## config.mk

```make
export PLATFORM = asap7
export DESIGN_NAME = moving_ground_scroll_ctrl_flat
export DESIGN_NICKNAME = d
export VERILOG_FILES = /design/src/rtl/moving_ground_scroll_ctrl_if.sv /design/src/rtl/moving_ground_scroll_ctrl.sv /design/src/flat_wrapper.sv
export SDC_FILE = /design/constraint.sdc
export NUM_CORES = 1
export LEC_CHECK = 0
export ABC_AREA = 1
export BUFFER_PORTS_ARGS = -buffer_cell BUFx2_ASAP7_75t_R
export CORE_ASPECT_RATIO = 2
export CORE_MARGIN = 2.5
export CORE_UTILIZATION = 45
export CORNER = BC
export CTS_BUF_LIST = BUFx4_ASAP7_75t_R BUFx8_ASAP7_75t_R
export DETAILED_ROUTE_END_ITERATION = 6
export PLACE_DENSITY = 0.66
export SYNTH_ARGS = -nofsm -noshare
export SYNTH_HDL_FRONTEND = slang
export SYNTH_SLANG_ARGS = --single-unit
```

## constraint.sdc

```tcl
# times in ps, capacitances in fF
create_clock -name clk -period 365 [get_ports clk]
set_input_delay 18.25 -clock clk [delete_from_list [all_inputs] [get_ports clk]]
set_output_delay 18.25 -clock clk [all_outputs]
set_load 2 [all_outputs]
```

## src/rtl/moving_ground_scroll_ctrl_if.sv

```systemverilog
// Bundle between game logic and the ground scroll sequencer: event inputs
// and the per-frame segment coordinates.
interface moving_ground_scroll_ctrl_if;
    logic               startOfFrame;
    logic               enable;
    logic               pauseReq;
    logic               speedUp;
    logic               speedDown;
    logic               collision;
    logic signed [10:0] topLeftX1;
    logic signed [10:0] topLeftX2;
    logic        [10:0] topLeftY;
    logic        [3:0]  speed;
    logic               scrolling;
    logic               crashing;

    modport master (
        output startOfFrame, enable, pauseReq, speedUp, speedDown, collision,
        input  topLeftX1, topLeftX2, topLeftY, speed, scrolling, crashing
    );

    modport slave (
        input  startOfFrame, enable, pauseReq, speedUp, speedDown, collision,
        output topLeftX1, topLeftX2, topLeftY, speed, scrolling, crashing
    );
endinterface

```

## src/rtl/moving_ground_scroll_ctrl.sv

```systemverilog
// Per-frame scroll sequencer for two tiled ground segments: phase counter,
// speed control and a run/pause/crash FSM with registered coordinate outputs.
module moving_ground_scroll_ctrl #(
    parameter int TILE_W       = 640,
    parameter int GROUND_Y     = 440,
    parameter int START_SPEED  = 2,
    parameter int MAX_SPEED    = 8,
    parameter int CRASH_FRAMES = 60
) (
    input  logic                         clk,
    input  logic                         resetN,
    moving_ground_scroll_ctrl_if.slave   bus
);

    typedef enum logic [1:0] {IDLE, RUN, PAUSED, CRASH} state_e;

    localparam logic [10:0] TILE_W_C   = 11'(TILE_W);
    localparam logic [10:0] GROUND_Y_C = 11'(GROUND_Y);
    localparam logic [3:0]  START_C    = 4'(START_SPEED);
    localparam logic [3:0]  MAX_C      = 4'(MAX_SPEED);
    localparam logic [7:0]  CRASH_C    = 8'(CRASH_FRAMES);

    state_e             state_q, state_d;
    logic [9:0]         p_q, p_d;
    logic [3:0]         speed_q, speed_d;
    logic [7:0]         crash_cnt_q, crash_cnt_d;
    logic signed [10:0] x1_q, x2_q;
    logic               scrolling_q, crashing_q;

    logic [10:0] p_sum;
    logic [10:0] p_wrap;
    logic [9:0]  p_adv;
    logic [3:0]  speed_step;

    // speed < TILE_W, so a single subtraction always brings the sum back in range
    assign p_sum  = {1'b0, p_q} + {7'b0, speed_q};
    assign p_wrap = (p_sum >= TILE_W_C) ? (p_sum - TILE_W_C) : p_sum;
    assign p_adv  = p_wrap[9:0];

    always_comb begin
        speed_step = speed_q;
        if (bus.speedUp && !bus.speedDown && speed_q < MAX_C)
            speed_step = speed_q + 4'd1;
        else if (bus.speedDown && !bus.speedUp && speed_q > 4'd1)
            speed_step = speed_q - 4'd1;
    end

    always_comb begin
        // NOTE: every next-state value defaults to its hold value first so no path infers a latch.
        state_d     = state_q;
        p_d         = p_q;
        speed_d     = speed_q;
        crash_cnt_d = crash_cnt_q;
        unique case (state_q)
            IDLE: begin
                if (bus.enable) state_d = RUN;
            end
            RUN: begin
                speed_d = speed_step;
                if (bus.collision) begin
                    state_d     = CRASH;
                    crash_cnt_d = CRASH_C;
                end else begin
                    if (bus.startOfFrame) p_d = p_adv;
                    if (!bus.enable)      state_d = IDLE;
                    else if (bus.pauseReq) state_d = PAUSED;
                end
            end
            PAUSED: begin
                speed_d = speed_step;
                if (bus.collision) begin
                    state_d     = CRASH;
                    crash_cnt_d = CRASH_C;
                end else if (!bus.enable) begin
                    state_d = IDLE;
                end else if (bus.pauseReq) begin
                    state_d = RUN;
                end
            end
            CRASH: begin
                // enable, pause and speed requests are ignored so the crash always completes
                if (bus.startOfFrame) begin
                    if (crash_cnt_q <= 8'd1) begin
                        state_d     = IDLE;
                        p_d         = '0;
                        speed_d     = START_C;
                        crash_cnt_d = '0;
                    end else begin
                        crash_cnt_d = crash_cnt_q - 8'd1;
                    end
                end
            end
            default: state_d = IDLE;
        endcase
    end

    always_ff @(posedge clk or negedge resetN) begin
        if (!resetN) begin
            state_q     <= IDLE;
            p_q         <= '0;
            speed_q     <= START_C;
            crash_cnt_q <= '0;
            x1_q        <= '0;
            x2_q        <= TILE_W_C;
            scrolling_q <= 1'b0;
            crashing_q  <= 1'b0;
        end else begin
            // NOTE: sequential state uses non-blocking assignments so all registers update together.
            state_q     <= state_d;
            p_q         <= p_d;
            speed_q     <= speed_d;
            crash_cnt_q <= crash_cnt_d;
            // coordinates are built from the next phase so they land with it
            x1_q        <= 11'd0 - {1'b0, p_d};
            x2_q        <= TILE_W_C - {1'b0, p_d};
            scrolling_q <= (state_d == RUN);
            crashing_q  <= (state_d == CRASH);
        end
    end

    assign bus.topLeftX1 = x1_q;
    assign bus.topLeftX2 = x2_q;
    assign bus.topLeftY  = GROUND_Y_C;
    assign bus.speed     = speed_q;
    assign bus.scrolling = scrolling_q;
    assign bus.crashing  = crashing_q;

endmodule

```

## src/flat_wrapper.sv

```systemverilog
// flat-port wrapper written by rule: the top's interface ports become plain ports
module moving_ground_scroll_ctrl_flat 
#(
    parameter int TILE_W       = 640,
    parameter int GROUND_Y     = 440,
    parameter int START_SPEED  = 2,
    parameter int MAX_SPEED    = 8,
    parameter int CRASH_FRAMES = 60
)
  (clk, resetN, bus_startOfFrame, bus_enable, bus_pauseReq, bus_speedUp, bus_speedDown, bus_collision, bus_topLeftX1, bus_topLeftX2, bus_topLeftY, bus_speed, bus_scrolling, bus_crashing);
  moving_ground_scroll_ctrl_if bus_i ();
  input  logic clk;
  input  logic resetN;
  input wire logic [$bits(bus_i.startOfFrame)-1:0] bus_startOfFrame;
  input wire logic [$bits(bus_i.enable)-1:0] bus_enable;
  input wire logic [$bits(bus_i.pauseReq)-1:0] bus_pauseReq;
  input wire logic [$bits(bus_i.speedUp)-1:0] bus_speedUp;
  input wire logic [$bits(bus_i.speedDown)-1:0] bus_speedDown;
  input wire logic [$bits(bus_i.collision)-1:0] bus_collision;
  output wire logic [$bits(bus_i.topLeftX1)-1:0] bus_topLeftX1;
  output wire logic [$bits(bus_i.topLeftX2)-1:0] bus_topLeftX2;
  output wire logic [$bits(bus_i.topLeftY)-1:0] bus_topLeftY;
  output wire logic [$bits(bus_i.speed)-1:0] bus_speed;
  output wire logic [$bits(bus_i.scrolling)-1:0] bus_scrolling;
  output wire logic [$bits(bus_i.crashing)-1:0] bus_crashing;
  assign bus_i.startOfFrame = bus_startOfFrame;
  assign bus_i.enable = bus_enable;
  assign bus_i.pauseReq = bus_pauseReq;
  assign bus_i.speedUp = bus_speedUp;
  assign bus_i.speedDown = bus_speedDown;
  assign bus_i.collision = bus_collision;
  assign bus_topLeftX1 = bus_i.topLeftX1;
  assign bus_topLeftX2 = bus_i.topLeftX2;
  assign bus_topLeftY = bus_i.topLeftY;
  assign bus_speed = bus_i.speed;
  assign bus_scrolling = bus_i.scrolling;
  assign bus_crashing = bus_i.crashing;
  moving_ground_scroll_ctrl #(.TILE_W(TILE_W), .GROUND_Y(GROUND_Y), .START_SPEED(START_SPEED), .MAX_SPEED(MAX_SPEED), .CRASH_FRAMES(CRASH_FRAMES)) u_core (.clk(clk), .resetN(resetN), .bus(bus_i));
endmodule
```

==> results.json <==
{
  "path_delay_family": "compound AO/OA/AOI/OAI gates",
  "post_synth.cell_area_avg_um2": 0.126,
  "crit_arrival_ps": 340,
  "grt_pass1_vias": 2920,
  "leakage_nw": 25.1,
  "via_per_inst": 5.64,
  "run_status": "finished with violations",
  "hold_slack_ps": -1.56,
  "cts.sinks": 40,
  "start_util": 0.465,
  "worst_r2r_endpoint": "u_core.bus.topLeftX1[9]",
  "cp-end-kind": "flop",
  "grt_pass1_wl_mm": 1.43,
  "cts_setup_buffers": 0,
  "ant_nets": 0,
  "die_w_um": 12.0,
  "clkTransAtPathRegs_ps": 19,
  "required_ps": 395,
  "ys.flop_type": "DFFASRHQNx1",
  "critical-path-max-stage-delay_ps": 58,
  "fin_skew_ps": 2.82,
  "setup_viol": 0,
  "grt_setup_unrepaired": "no",
  "cts_resized": 0,
  "timing.rr.start": "u_core.bus.speed[0]",
  "fill_cells": 557,
  "io_pins": 47,
  "gp_congestion": 0.542,
  "syn-instance-count": 355,
  "startpoint_type": "flop",
  "grt_use_total": 0.0484,
  "cp_max_fo": 6,
  "ys_seq_elements": 40,
  "critPathCapture": "u_core.bus.topLeftX1[9]",
  "cts-root-buf": "BUFx4",
  "cts_buffers": 5,
  "utilization": 0.529,
  "cp_num_buf_inv": 4,
  "crit_chain": "NOR2x1, INVx1, FAx1, INVx1, AOI21x1, OAI21x1, NOR2x1, AOI21x1, NOR2x1, AOI21x1, INVx1, AO21x1, INVx1, OAI21x1, NAND2x2",
  "portBuffers": 35,
  "nNetsFinal": 429,
  "num_rows": 51,
  "cts_tree": "built",
  "rrSetupSlack_ps": 55,
  "r2r_cells": 15,
  "routedWlPerCell_um": 1.71,
  "m2_length_um": 253,
  "drc_errors": 0,
  "wl_m3_um": 555,
  "fmax_mhz": 3220,
  "yosys.area.top_type": "DFFASRHQNx1",
  "startpoint": "u_core.bus.speed[0]",
  "peakVddDrop_v": 0.00398,
  "critPathMostFrequentCell": "INVx1",
  "drive_gt1_frac": 0.238,
  "critical-path-slowest-cell": "DFFASRHQNx1",
  "synthTopCellsByArea": "DFFASRHQNx1 (34%), OAI21x1 (6.5%), NOR2x1 (6.5%)",
  "fp.dieH_um": 19.1,
  "hold_path_class": "primary input to asynchronous set/reset pin",
  "num_antenna_cells": 0,
  "hold_viol_final": 4,
  "post-dp-hpwl_um": 754,
  "ys_types": 36,
  "dr.pass1.iters": 4,
  "synth_warnings": 1,
  "clock_latency_ps": 43,
  "drt_iter0_drc": 70,
  "die_area_um2": 230,
  "fp.coreArea_um2": 95.9,
  "grt_overflow": 0,
  "syn_area_um2": 44.6,
  "wl_m4_um": 49,
  "power_density_nw_per_um2": 22800,
  "synth_top_area_frac": 0.340,
  "area_delta_synth_final_pct": 13.8,
  "max-slew-margin-rel": 0.545,
  "fin_crit_sh": 0.850,
  "grt_max_degree": 41,
  "violations": "hold timing",
  "maxSlewViolCount": 0,
  "h-tree-depth": 2,
  "via_count": 2948,
  "fin_setup_tns_ps": 0,
  "synth-seq-area-share": 0.340,
  "async_flop_share": 1.00,
  "maxCapViolCount": 0,
  "cts_buffer_depth": 2,
  "fin_crit_ps": 310,
  "crit_type": "flop to flop",
  "max_slew.worst_pin.slew_ps": 146,
  "routed_wirelength_um": 894,
  "cp.depth": 15
}
-- through the flow --
stage	std cells	power (W)	hold WS, ps	setup WS (ps)	instance area, um^2
6_report	523	0.00116	-1.56	54.6	50.7
5_1_grt	523	0.00121	0.532	43.5	50.7
4_1_cts	523	0.00117	0.670	57.8	50.7
3_5_place_dp	514	0.00107	40.0	62.3	49.9
3_3_place_gp	514	0.00107	39.4	64.7	49.9
2_1_floorplan	404	0.000989	-7.54	86.2	46.7
-- cells in the mapped netlist (4+ instances only) --
cell type and instances:
NAND2x1 23, XOR2x2 8, NAND3x1 7, OAI21x1 25, OA21x2 4, BUFx2 21, INVx2 8, NOR2x1 33
INVx1 65, AOI22x1 6, AO21x1 21, AND2x2 14, AOI21x1 22, DFFASRHQNx1 40, AND3x1 13, NOR3x1 5
NOR2x2 9, NAND2x2 4
-- layout by cell type (no fill, tap or decap), drive strengths merged, types with 8 or more instances in the layout --
cell,n
AND2,15
NOR2,42
TIEHI,45
XOR2,8
OAI21,25
INV,79
NAND3,8
BUF,42
DFFASRHQN,40
AND3,13
AO21,21
NAND2,27
AOI21,22
-- layer usage --
| layer | share of wire | global-route usage |
|---|---|---|
| M2 | 0.28 | 0.0717 |
| M3 | 0.62 | 0.125 |
| M4 | 0.055 | 0.0156 |
| M5 | 0.040 | 0.0180 |
| M6 | 0 | 0 |
| M7 | 0 | 0 |
-- what timing repair did --
| action | in CTS | in global routing |
|---|---|---|
| hold endpoints to repair | 1 | 0 |
| hold buffers | 1 | 0 |
| endpoints found under the setup margin | 0 | 0 |
-- report_power, final --
group | leakage [nW] | internal [W] | switching [W]
clock | 0.527 | 0.0000370 | 0.0000593
sequential | 4.67 | 0.000253 | 0.0000859
combinational | 19.9 | 0.000293 | 0.000427
total | 25.1 | 0.000583 | 0.000572
-- kinds of logic after synthesis --
kind of cell,after synthesis,synth area share
other,2,0.00196
DFF,40,0.340
buffers and inverters,104,0.134
adders and majority gates,1,0.00458
AOI/OAI and AO/OA,85,0.215
and+or+nand+nor,113,0.269
xor gates and xnor gates,10,0.0360
-- worst min-delay path by stage --
stage | start | end | depth (start not counted)
detailed placement | u_core.crash_cnt_q[7] | u_core.crash_cnt_q[7] | 1
CTS | resetN | u_core.bus.topLeftX1[1] | 1
floorplan | resetN | u_core.bus.speed[1] | 0
global route | resetN | u_core.p_q[0] | 1
finish | resetN | u_core.bus.topLeftX1[1] | 1
global placement | u_core.crash_cnt_q[7] | u_core.crash_cnt_q[7] | 1
-- final cells by class --
class	count	area, um^2	share of cell area
Multi-Input combinational cell	209	23.4	0.460
Sequential cell	40	15.2	0.299
Inverter	76	3.56	0.0701
Tap cell	102	2.97	0.0586
Timing Repair Buffer	37	2.71	0.0535
Tie cell	51	2.23	0.0440
Clock buffer	5	0.510	0.0101
Clock inverter	3	0.219	0.00431
-- flip-flops by register name, indices dropped and copies added (netlist names) --
name / flops
u_core.bus.crashing: 1
u_core.bus.topLeftX1: 10
u_core.bus.scrolling: 1
u_core.bus.speed: 4
u_core.state_q: 2
u_core.bus.topLeftX2: 4
u_core.crash_cnt_q: 8
u_core.p_q: 10
Power figures use the tool's default switching activity.
